--- src/rtl/camera_frame_source.sv ---
`default_nettype none
// ============================================================================
// Module      : camera_frame_source
// Description : Synthetic camera front end. Generates a deterministic RGB
//               test frame (R = column, G = line, B = frame count), packed
//               N_POINTS pixels per bus word, one word per request /
//               acknowledge / send handshake.
// Revision    : 1.0 - initial release
// ============================================================================
module camera_frame_source #(
  parameter int BUS_WIDTH    = 96,
  parameter int FRAME_WIDTH  = 640,
  parameter int FRAME_HEIGHT = 480
) (
  input  logic                 clk,
  input  logic                 sys_rst,
  input  logic                 recieve_ready,
  output logic                 in_progress,
  output logic [BUS_WIDTH-1:0] data,
  output logic                 data_valid,
  output logic                 frame_end
);

  localparam int c_n_points = BUS_WIDTH / 24;
  localparam int c_xw       = (FRAME_WIDTH  > 1) ? $clog2(FRAME_WIDTH)  : 1;
  localparam int c_yw       = (FRAME_HEIGHT > 1) ? $clog2(FRAME_HEIGHT) : 1;

  localparam logic [c_xw-1:0] c_x_last = c_xw'(FRAME_WIDTH - c_n_points);
  localparam logic [c_yw-1:0] c_y_last = c_yw'(FRAME_HEIGHT - 1);
  localparam logic [c_xw-1:0] c_x_step = c_xw'(c_n_points);

  typedef enum logic [1:0] {
    S_IDLE  = 2'd0,
    S_ARMED = 2'd1,
    S_SEND  = 2'd2
  } state_t;

  state_t          r_state;
  logic [c_xw-1:0] r_x;
  logic [c_yw-1:0] r_y;
  logic [7:0]      r_frame_cnt;

  logic                 w_last_x;
  logic                 w_last_y;
  logic [BUS_WIDTH-1:0] w_beat;

  assign w_last_x = (r_x == c_x_last);
  assign w_last_y = (r_y == c_y_last);

  // Pixel k of the current beat: column, line and frame number, each truncated to 8 bits
  for (genvar k = 0; k < c_n_points; k++) begin : g_points
    assign w_beat[24*k +: 24] = {8'(32'(r_x) + k), 8'(r_y), r_frame_cnt};
  end

  // Handshake FSM with registered outputs; position counters advance on leaving SEND
  always_ff @(posedge clk or negedge sys_rst) begin
    if (!sys_rst) begin
      r_state     <= S_IDLE;
      r_x         <= '0;
      r_y         <= '0;
      r_frame_cnt <= '0;
      in_progress <= 1'b0;
      data        <= '0;
      data_valid  <= 1'b0;
      frame_end   <= 1'b0;
    end else begin
      case (r_state)
        S_IDLE: begin
          data_valid <= 1'b0;
          frame_end  <= 1'b0;
          if (recieve_ready) begin
            r_state     <= S_ARMED;
            in_progress <= 1'b1;
          end
        end
        S_ARMED: begin
          // The consumer acknowledges by dropping its request
          if (!recieve_ready) begin
            r_state    <= S_SEND;
            data_valid <= 1'b1;
            data       <= w_beat;
            frame_end  <= w_last_x && w_last_y;
          end
        end
        S_SEND: begin
          r_state     <= S_IDLE;
          data_valid  <= 1'b0;
          frame_end   <= 1'b0;
          in_progress <= 1'b0;
          if (w_last_x) begin
            r_x <= '0;
            if (w_last_y) begin
              r_y         <= '0;
              r_frame_cnt <= r_frame_cnt + 8'd1;
            end else begin
              r_y <= r_y + c_yw'(1);
            end
          end else begin
            r_x <= r_x + c_x_step;
          end
        end
        default: begin
          r_state     <= S_IDLE;
          in_progress <= 1'b0;
          data_valid  <= 1'b0;
          frame_end   <= 1'b0;
        end
      endcase
    end
  end

endmodule
`default_nettype wire

--- config.mk ---
export PLATFORM = ihp-sg13g2
export DESIGN_NAME = camera_frame_source
export DESIGN_NICKNAME = d
export VERILOG_FILES = /design/src/rtl/camera_frame_source.sv
export SDC_FILE = /design/constraint.sdc
export NUM_CORES = 1
export LEC_CHECK = 0
export BUFFER_PORTS_ARGS = -buffer_cell sg13g2_buf_2
export CAP_MARGIN = 20
export CORE_UTILIZATION = 54
export CTS_BUF_LIST = sg13g2_buf_16
export CTS_CLUSTER_DIAMETER = 60
export DETAILED_ROUTE_END_ITERATION = 8
export GPL_TIMING_DRIVEN = 1
export PLACE_DENSITY = 0.87
export SYNTH_ARGS = -nofsm -noshare
export SYNTH_HDL_FRONTEND = slang
export SYNTH_SLANG_ARGS = --single-unit
--- constraint.sdc ---
create_clock -name clk -period 1.8 [get_ports clk]
set_input_delay 0.54 -clock clk [delete_from_list [all_inputs] [get_ports clk]]
set_output_delay 0.54 -clock clk [all_outputs]
set_load 0.02 [all_outputs]
Yosys cells after proc, flatten, opt, wreduce, memory -nomap -nowiden:

Index checks and enable logic that the tools add are counted.

* $add $sub $neg: 6
* equal/unequal tests: 6
* mux-type cells: 11
* bitwise gates (word level): 2
* reductions and logical operators: 7

Operator list (number)
* $add 8x1->8 const B: 2
* $add 8x2->8 const B: 2
* $add 10x3->10 const B: 1
* $eq 10x10->1 const B: 1
* $mux 10: 1
* $add 9x1->9 const B: 1
* $eq 9x9->1 const B: 1
* $mux 9: 1
* $reduce_and 2->1: 4
* $mux 1: 5
* $mux 2: 2
* $ne 2x2->1 const B: 2
* $pmux 2 s2: 1
* $reduce_and 3->1: 1
* $eq 2x1->1 const B: 1
* $eq 2x2->1 const B: 1
* $logic_not 2->1: 1
* $not 1->1: 2
* $pmux 1 s2: 1
* $logic_and 1x1->1: 1

* bits in registers: 128
* output and inout bits: 99

Longest topological paths before layout:

Gate-level depths: netlist of the first run.

* depth in word-level cells: 4
* gate-level depth with buffers: 6
* gate-level depth less buffers: 5

Least setup slack after synthesis of the first run:

Ideal clock, no wire load.

* path type: input -> register
* start: in recieve_ready
* end: reg data[81]
* arrival time: 1.065 ns
* data required time: 1.678 ns
* setup slack: 0.612 ns
* stages: 4
* buffers on the path: 2
* cells stage by stage: nor2_1 -> buf_2 -> buf_2 -> mux2_1

* longest elaborated chain between the ends: 2

Ends and longest elaborated chain
* start: declaration: RTL line 17 `input logic recieve_ready,`
* $not 1->1 (no line)
* $reduce_and 2->1 (no line)
* end signal: assignment: RTL line 81 `data <= w_beat;`
* end: declaration: RTL line 19 `output logic [BUS_WIDTH-1:0] data,`

Every way passes these cells.
A chain may end at the register's enable or synchronous reset.

Worst setup path in the final report of the first run:

* start: reg r_x[2]
* end: reg r_frame_cnt[3]

* longest elaborated chain between the ends: 2

Ends and longest elaborated chain
* start: declaration: RTL line 39 `logic [c_xw-1:0] r_x;`
* start signal: assignment: RTL line 99 `r_x <= r_x + c_x_step;`
* $eq 10x10->1: RTL line 47 `assign w_last_x = (r_x == c_x_last);`
* $reduce_and 3->1 (no line)
* end signal: assignment: RTL line 94 `r_frame_cnt <= r_frame_cnt + 8'd1;`
* end: declaration: RTL line 41 `logic [7:0] r_frame_cnt;`

Every way passes these cells.

==> key figures, run 1 <==
Outcome
  • Status: completed

Setup path
  • CP endpoint kind: register
  • Worst Path Arrival: 1.36 ns
  • CP Launch Type: register
  • Req. time, crit path: between 1.5 and 2 ns
  • Crit path kind: reg -> reg
  • CP max FO: 8

STA
  • RSZ-0062 raised after global routing: false
  • Fin crit period: between 1 and 1.5 ns
  • Max-fanout violation count: 0
  • Slew margin rel.: 0.9075
  • Fin Setup TNS: 0 ns
  • Hold_ws: between 0.2 and 0.3 ns
  • Final slew viol count: 0
  • # setup viols final: 0
  • Fin. Hold Viols: 0
  • Worst-Margin Slew: approximately 0.23 ns
  • Clock skew: roughly 0.0016 ns
  • Crit share post-route: 0.7329
  • Max Fclk: 758.1 MHz

Floorplan
  • Row count: 24
  • Die Wd: 128.5 um
  • Tapcells: 0
  • Chip Height: 128.5 um
  • Boundary Pins: a little over 100
  • Die area: about 0.017 mm2
  • Placeable Area: 0.008448 mm2
  • Initial core utilization: 0.5591

Logic synthesis
  • Syn avg cell area: 19.04 um2
  • Yosys reg bits: 56
  • Post-synth top cells: buf_1, dfrbpq_1, mux2_1, xnor2_1
  • Share of the synthesized area in the top cell type: 0.5809
  • Post-synth top area cell: dfrbpq_1
  • Main synth FF type: dfrbpq_1
  • Mapped cell area: 0.004723 mm2
  • Area contributors post-synth: dfrbpq_1, buf_1, mux2_1, xnor2_1, nand3_1
  • Top-count cell post-synth: buf_1
  • Cell count after synthesis: 248
  • Synth warnings: 1
  • Seq/Total Area, Yosys: 0.5809
  • Distinct cells, synth: 28

Finish
  • Final Util: 0.6579
  • Final net count: 300
  • Fin area: 0.005558 mm2
  • Area delta synth->final: 17.67%
  • Share of layout cells above drive strength 1: 0.3831
  • Final std cells w/o fill: 295
  • Antenna diodes: 0

Clock network
  • Hold Buf Count CTS: 0
  • Clock slew at reported path FFs: 0.02 ns
  • CTS buffer count: 9
  • Post-CTS setup repair buffer count: 0
  • CTS resizes: 0
  • CTS tree: built
  • Clock Sinks: 56
  • Clock latency at the later pin of the worst-skew pair: roughly 0.16 ns
  • Clk root buf: buf_16
  • CTS Buffer Depth: 2
  • Maximum level of the CTS H-tree: 3

Routing
  • Vias per cell: between 5 and 6
  • Vias: 1609
  • DR iter-0 viols: 90
  • Wire length on Metal2: 4.178 mm
  • DRC: 0
  • Post-Route WL: around 7.5 mm
  • DR pass1 iterations: 4
  • Post-route ant nets: 0
  • Metal4 Wirelength: 51 um
  • Routed WL per cell: 25.36 um
  • Detailed-routed wire length on Metal3: 3.252 mm

Hold path
  • HP Class: reg -> reg

GRT
  • Total gr overflow: 0
  • Vias in the first global route: 1708
  • Tot GR Track Use: 0.06406
  • Initial antenna violation count: 0
  • First-pass GRT wire length: 11.59 mm
  • Pin count of the biggest net entering global routing: 9

Flow run
  • Max Cap Violations: 0

Placement
  • Gpl congestion: 0.5103
  • DP Cell Count: about 290
  • Placement Cell Area: 0.005149 mm2
  • Number of port buffers: 97
  • DP HPWL: 5.968 mm

Power and ir drop
  • Maximum vdd drop: 4.772 mV
  • PD cells: 602.8 mW/mm2
  • Leakage power: approximately 230 nW
-- critical path, cell delays in order, from the launching register on --
cell	delay, ns
dfrbpq_1	0.23
nand3_1	0.14
nor2_2	0.19
and3_1	0.23
buf_1	0.14
nand4_1	0.14
xnor2_1	0.12
-- cell type report --
cell class,count,area (um2)
clock buffers,9,408.2
tie cells,4,29.03
flip-flops and latches,56,2743
multi-input cells,111,1372
fillers,381,2890
repair buffers,110,978.0
inverters,5,27.22
-- path summary, 6_finish.rpt --
| kind | startpoint | endpoint | slack [ns] | cells after the start |
|---|---|---|---|---|
| worst min register to register | r_frame_cnt[7]$_DFFE_PN0P_ | r_frame_cnt[7]$_DFFE_PN0P_ | 0.27 | 1 |
| worst max register to register | r_x[2]$_DFFE_PN0P_ | r_frame_cnt[3]$_DFFE_PN0P_ | 0.48 | 6 |
| worst min-delay path | r_frame_cnt[7]$_DFFE_PN0P_ | r_frame_cnt[7]$_DFFE_PN0P_ | 0.27 | 1 |
| min in group asynchronous | sys_rst | data[85]$_DFFE_PN0P_ | 0.61 | 1 |
| max in group asynchronous | sys_rst | data[78]$_DFFE_PN0P_ | 0.82 | 3 |
| worst max-delay path | r_x[2]$_DFFE_PN0P_ | r_frame_cnt[3]$_DFFE_PN0P_ | 0.48 | 6 |
-- per-layer routing --
| layer | global-route usage | part of all wire |
|---|---|---|
| Metal2 | 0.1703 | 0.56 |
| Metal3 | 0.09494 | 0.43 |
| Metal4 | 0 | 0.0068 |
| Metal5 | 0 | 0 |
-- placed cells by master (no fill, tap or decap), types with 5 or more instances in the layout --
master and instances:
nand3_1 10, inv_1 5, nor2_1 5, buf_16 9, buf_2 99, mux2_1 24
nand4_1 5, buf_1 11, nor2b_1 5, dfrbpq_1 56, xnor2_1 15, o21ai_1 8
nand2_1 10
-- logic make-up after synthesis --
| kind of cell | synth area share |
|---|---|
| AOI/OAI and AO/OA | 0.02113 |
| xor gates and xnor gates | 0.05839 |
| buffers and inverters | 0.1272 |
| DFF | 0.5809 |
| muxes | 0.09643 |
| other | 0.001537 |
| and+or+nand+nor | 0.1145 |
-- report_power, final --
part	internal [W]	total [W]	switching, W
combinational	0.000165	0.000367	0.000202
sequential	0.00186	0.00194	0.0000822
clock	0.000726	0.00104	0.000316
-- sequential cells by signal, summed over array words and instances (netlist names) --
signal and flops:
data 26, data_valid 1, frame_end 1, in_progress 1
r_frame_cnt 8, r_state 2, r_x 8, r_y 9
-- metrics by stage --
stage / total power (W) / setup WS [ns]
finish: 0.003350 / 0.4809
global route: 0.003462 / 0.3557
CTS: 0.003382 / 0.4632
detailed placement: 0.002331 / 0.3433
global placement: 0.002321 / 0.3847
floorplan: 0.002175 / 0.6125
Power figures use the tool's default switching activity.
==> run 2: changes to the inputs <==
CORE_UTILIZATION = 50   (was 54)
PLACE_DENSITY = 0.81   (was 0.87)
clock period = 1.3 ns   (was 1.8 ns; I/O delays follow)
==> key figures, run 2 (synthesized netlist as in run 1, its figures left out) <==
Outcome
  • Status: completed

Floorplan
  • Die Wd: 132.2 um (+2.9%)
  • Row count: 25 (+4.2%)
  • Placeable Area: 0.009117 mm2 (+7.9%)
  • Die area: 0.01747 mm2 (+5.8%)
  • Chip Height: 132.2 um (+2.9%)
  • Boundary Pins: 102 (unchanged)
  • Initial core utilization: 0.5180 (-0.04105)
  • Tapcells: 0 (unchanged)

Routing
  • Vias per cell: 5.375 (-1.5%)
  • DR iter-0 viols: 90 (unchanged)
  • DR pass1 iterations: 4 (unchanged)
  • DRC: 0 (unchanged)
  • Post-Route WL: 8.370 mm (+12%)
  • Post-route ant nets: 0 (unchanged)
  • Routed WL per cell: 27.26 um (+7.5%)
  • Vias: 1650 (+2.5%)

GRT
  • Most used routing layer: Metal2
  • First-pass GRT wire length: 12.61 mm (+8.8%)
  • Vias in the first global route: 1697 (-0.64%)
  • Global Route Metal4 Usage: 0 (unchanged)
  • Tot GR Track Use: 0.06640 (+0.002341)
  • Routing usage on Metal3: 0.09601 (+0.001066)
  • Pin count of the biggest net entering global routing: 9 (unchanged)
  • Total gr overflow: 0 (unchanged)
  • Metal2 global-route usage: 0.1804 (+0.01012)
  • Initial antenna violation count: 0 (unchanged)

STA
  • Max-fanout violation count: 0 (unchanged)
  • Final setup margin: 0.06453 ns (-0.4163 ns)
  • Slew margin rel.: 0.9146 (+0.007140)
  • Fin crit period: 1.235 ns (-0.08366 ns)
  • Fin. Hold Viols: 0 (unchanged)
  • Max Fclk: 809.4 MHz (+6.8%)
  • # setup viols final: 0 (unchanged)
  • Clock skew: 0.002423 ns (+0.0007789 ns)
  • RSZ-0062 raised after global routing: false
  • Final slew viol count: 0 (unchanged)
  • Fin Setup TNS: 0 ns (unchanged)
  • Worst-Margin Slew: 0.2141 ns (-0.01790 ns)
  • Crit share post-route: 0.9504 (+0.2175)

Clock network
  • Clock slew at reported path FFs: 0.02 ns (about the same)
  • CTS buffer count: 9 (unchanged)
  • Clk root buf: buf_16
  • CTS tree: built
  • Clock Sinks: 56 (unchanged)
  • CTS Buffer Depth: 2 (unchanged)
  • Clock latency at the later pin of the worst-skew pair: 0.16 ns (about the same)
  • Maximum level of the CTS H-tree: 3 (unchanged)

Setup path
  • CP max FO: 6 (-2)
  • Req. time, crit path: 1.33 ns (-0.51 ns)
  • Worst Path Arrival: 1.27 ns (-0.09 ns)
  • CP Launch Type: register
  • Crit path kind: reg -> reg
  • CP endpoint kind: register

Finish
  • Final Util: 0.6281 (-0.02980)
  • Most frequent cells in the layout: buf_2, dfrbpq_1, mux2_1
  • Max reg flops: 26 (unchanged)
  • Leading cell type in the layout, fill and taps excluded: buf_2
  • Final std cells w/o fill: 307 (+4.1%)
  • Area delta synth->final: 21.24%
  • Antenna diodes: 0 (unchanged)
  • Fillers: 417 (+9.4%)
  • Largest registers: data x26, r_y x9
  • Largest Register: data
  • Final net count: 312 (+4.0%)
  • Share of layout cells above drive strength 1: 0.3941 (+0.01109)

Hold path
  • HP Class: reg -> reg

Flow run
  • Max Cap Violations: 0 (unchanged)

Placement
  • DP Cell Count: 296 (+3.5%)
  • Number of port buffers: 97 (unchanged)
  • Gpl congestion: 0.5040 (-1.2%)
  • DP HPWL: 6.715 mm (+13%)
  • Place WS: 0.09426 ns (-0.2490 ns)

Power and ir drop
  • PD cells: 816.6 mW/mm2 (+35%)
  • Tot Pwr: 0.004676 W (+40%)
  • Maximum vdd drop: 4.220 mV (-12%)
  • Leakage power: 264.3 nW (+16%)
## run 2: final timing paths
path	start	slack [ns]	end	depth (start not counted)
setup / recovery	r_y[1]$_DFFE_PN0P_	0.06	r_frame_cnt[1]$_DFFE_PN0P_	6
hold / removal	r_state[1]$_DFFE_PN0P_	0.28	r_state[0]$_DFFE_PN0P_	1
setup reg to reg	r_y[1]$_DFFE_PN0P_	0.06	r_frame_cnt[1]$_DFFE_PN0P_	6
hold reg to reg	r_state[1]$_DFFE_PN0P_	0.28	r_state[0]$_DFFE_PN0P_	1
max in group asynchronous	sys_rst	0.49	frame_end$_DFFE_PN0P_	3
min in group asynchronous	sys_rst	0.58	data[68]$_DFFE_PN0P_	2
## run 2: area by class of cell
cell class / count / area (um2) / share of cell area
clock buffers: 9 / 408.2 / 0.07129
repair buffers: 122 / 1147 / 0.2003
flip-flops and latches: 56 / 2743 / 0.4791
inverters: 5 / 27.22 / 0.004753
tie cells: 4 / 29.03 / 0.005070
multi-input cells: 111 / 1372 / 0.2395
## run 2: what timing repair did
item                                    4_1_cts  5_1_grt
endpoints found under the setup margin        0        2
resized for setup                             0        1
hold buffers                                  0        0
setup buffers                                 0        2
## run 2: per-layer routing
metal | routed length, um | vias to the layer above
Metal1 | - | 910
Metal2 | 4790 | 727
Metal3 | 3467 | 13
Metal4 | 111 | 0
Metal5 | 0 | -
## run 2: metrics by stage
stage                     instance area [um2]  hold slack, ns
after floorplan                          4745          0.2585
after global placement                   5303          0.2677
after detailed placement                 5303          0.2703
after CTS                                5712          0.2760
after global routing                     5726          0.2858
final                                    5726          0.2781
## run 2: critical path, cell delays in order (launching register included)
cell and delay (ns):
dfrbpq_1 0.21, and2_2 0.14, and4_2 0.22, and3_2 0.18, buf_2 0.11, nand3_1 0.12, xnor2_1 0.13
## run 2: power breakdown
part	switching [W]	internal, W	total [W]
combinational	0.000303	0.000249	0.000553
clock	0.000441	0.00100	0.00145
sequential	0.000103	0.00257	0.00268
total	0.000847	0.00383	0.00468
==> run 3: changes to the inputs <==
GPL_TIMING_DRIVEN = 0   (was 1)
REMOVE_ABC_BUFFERS = 1   (was unset)
==> key figures, run 3 (synthesized netlist as in run 1, its figures left out) <==
Outcome
  • Status: completed

Routing
  • Routed WL per cell: 27.60 um (+1.2%)
  • Vias per cell: 5.336 (-0.73%)
  • Vias: 1590 (-3.6%)
  • DR pass1 iterations: 4 (unchanged)
  • DR iter-0 viols: 86 (-4.4%)
  • DRC: 0 (unchanged)
  • Post-Route WL: 8.226 mm (-1.7%)
  • Post-route ant nets: 0 (unchanged)

STA
  • Hold_ws: 0.2817 ns (+0.003594 ns)
  • Slew margin rel.: 0.9073 (-0.007289)
  • Fin. Hold Viols: 0 (unchanged)
  • RSZ-0062 raised after global routing: false
  • Clock skew: 0.001729 ns (-0.0006942 ns)
  • Max-fanout violation count: 0 (unchanged)
  • Crit share post-route: 0.9382 (-0.01214)
  • Max Fclk: 819.9 MHz (+1.3%)
  • Final slew viol count: 0 (unchanged)
  • Fin crit period: 1.220 ns (-0.01578 ns)
  • # setup viols final: 0 (unchanged)
  • Worst-Margin Slew: 0.2323 ns (+0.01828 ns)

Power and ir drop
  • Switch share: 0.1819 (+0.0007860)
  • P_int: 0.003810 W (-0.50%)
  • NetSw: 0.0008473 W (about the same)
  • Flop pwr share: 0.575 (+0.003)
  • Comb power frac: 0.112 (-0.006)
  • Clock power share: 0.313 (+0.004)
  • Tot Pwr: 0.004657 W (-0.40%)
  • Leakage power: 264.4 nW (about the same)
  • PD cells: 832.3 mW/mm2 (+1.9%)
  • Maximum vdd drop: 14.93 mV (+250%)

Floorplan
  • Chip Height: 132.2 um (unchanged)
  • Row count: 25 (unchanged)
  • Die area: 0.01747 mm2 (unchanged)
  • Die Wd: 132.2 um (unchanged)
  • Boundary Pins: 102 (unchanged)
  • Initial core utilization: 0.5180 (unchanged)
  • Tapcells: 0 (unchanged)
  • Placeable Area: 0.009117 mm2 (unchanged)

Setup path
  • Req. time, crit path: 1.34 ns (about the same)
  • Worst Path Arrival: 1.26 ns (about the same)
  • CP Launch Type: register
  • Crit path kind: reg -> reg
  • CP max FO: 8 (+2)
  • CP endpoint kind: register
  • FF-to-FF setup slack: 0.08 ns (+0.02 ns)

GRT
  • Tot GR Track Use: 0.06611 (-0.0002907)
  • Global Route Metal4 Usage: 0 (unchanged)
  • Routing usage on Metal3: 0.1035 (+0.007494)
  • First-pass GRT wire length: 12.51 mm (-0.86%)
  • Initial antenna violation count: 0 (unchanged)
  • Metal2 global-route usage: 0.1691 (-0.01134)
  • Vias in the first global route: 1723 (+1.5%)
  • Total gr overflow: 0 (unchanged)
  • Most used routing layer: Metal2
  • Pin count of the biggest net entering global routing: 9 (unchanged)

Finish
  • Final net count: 303 (-2.9%)
  • Largest registers: data x26, r_y x9
  • Share of layout cells above drive strength 1: 0.3893 (-0.004875)
  • Most frequent cells in the layout: buf_2, dfrbpq_1, mux2_1
  • Antenna diodes: 0 (unchanged)
  • Leading cell type in the layout, fill and taps excluded: buf_2
  • Area delta synth->final: 18.48%
  • Largest Register: data
  • Max reg flops: 26 (unchanged)

Clock network
  • Clock Sinks: 56 (unchanged)
  • Maximum level of the CTS H-tree: 3 (unchanged)
  • CTS tree: built
  • Clk root buf: buf_16
  • Clock latency at the later pin of the worst-skew pair: 0.16 ns (about the same)
  • CTS Buffer Depth: 2 (unchanged)
  • CTS buffer count: 9 (unchanged)
  • Clock slew at reported path FFs: 0.02 ns (about the same)
  • Hold Buf Count CTS: 0 (unchanged)

Placement
  • Number of port buffers: 97 (unchanged)
  • DP HPWL: 6.412 mm (-4.5%)
  • Gpl congestion: 0.5343 (+6.0%)

Flow run
  • Max Cap Violations: 0 (unchanged)

Hold path
  • HP Class: reg -> reg
==> run 3: changes by cell type in the layout (fill, tap and decap cells not counted), sizes merged <==
cell  previous run  this run
buf            131       122
==> run 3: cell type report <==
type	instances	area [um2]
Multi-Input combinational cell	111	1373
Tie cell	4	29.03
Clock buffer	9	408.2
Timing Repair Buffer	113	1014
Sequential cell	56	2743
Inverter	5	27.22
Fill cell	440	3522
==> run 3: routing by layer <==
layer   vias up  wire length [um]
Metal5        -                 0
Metal2      681              4357
Metal4        0                55
Metal1      893                 -
Metal3       16              3813
==> run 3: through the flow <==
stage | setup TNS (ns) | setup WS (ns) | instance area (um2) | cells | util
2_1_floorplan | -8.333 | -0.3410 | 4171 | 176 | -
6_report | 0 | 0.08030 | 5596 | 298 | 0.6137
5_1_grt | 0 | 0.0005846 | 5596 | 298 | 0.6137
3_3_place_gp | -21.45 | -0.8352 | 5051 | 273 | 0.5540
3_5_place_dp | -3.047 | -0.3377 | 5153 | 287 | 0.5652
4_1_cts | 0 | 0.0004559 | 5585 | 298 | 0.6125
==> run 3: worst paths after layout <==
check	start	end	depth (start not counted)
setup / recovery	r_y[0]$_DFFE_PN0P_	r_frame_cnt[3]$_DFFE_PN0P_	6
hold / removal	in_progress$_DFFE_PN0P_	in_progress$_DFFE_PN0P_	2
setup reg to reg	r_y[0]$_DFFE_PN0P_	r_frame_cnt[3]$_DFFE_PN0P_	6
hold reg to reg	in_progress$_DFFE_PN0P_	in_progress$_DFFE_PN0P_	2
max in group asynchronous	sys_rst	data[67]$_DFFE_PN0P_	3
min in group asynchronous	sys_rst	data[74]$_DFFE_PN0P_	2
==> run 3: repair_timing <==
action                     CTS  global route
setup buffers                2             0
gates resized for setup      3             4
cloned                       0             0
setup endpoints to repair    9            14
pin swaps                    1             1
==> run 3: worst max-delay path, stage by stage, from the launching register on <==
cell and delay (ns):
dfrbpq_1 0.21, and2_2 0.14, and4_2 0.22, and3_1 0.16, buf_4 0.13, nand4_1 0.13, xnor2_1 0.11
==> run 3: power groups by stage <==
stage | clock network (W) | logic, W | registers (W)
floorplan | 0 | 0.000128 | 0.00283
global placement | 0 | 0.000515 | 0.00269
detailed placement | 0 | 0.000529 | 0.00270
CTS | 0.00148 | 0.000531 | 0.00268
global route | 0.00154 | 0.000554 | 0.00270
finish | 0.00146 | 0.000521 | 0.00268
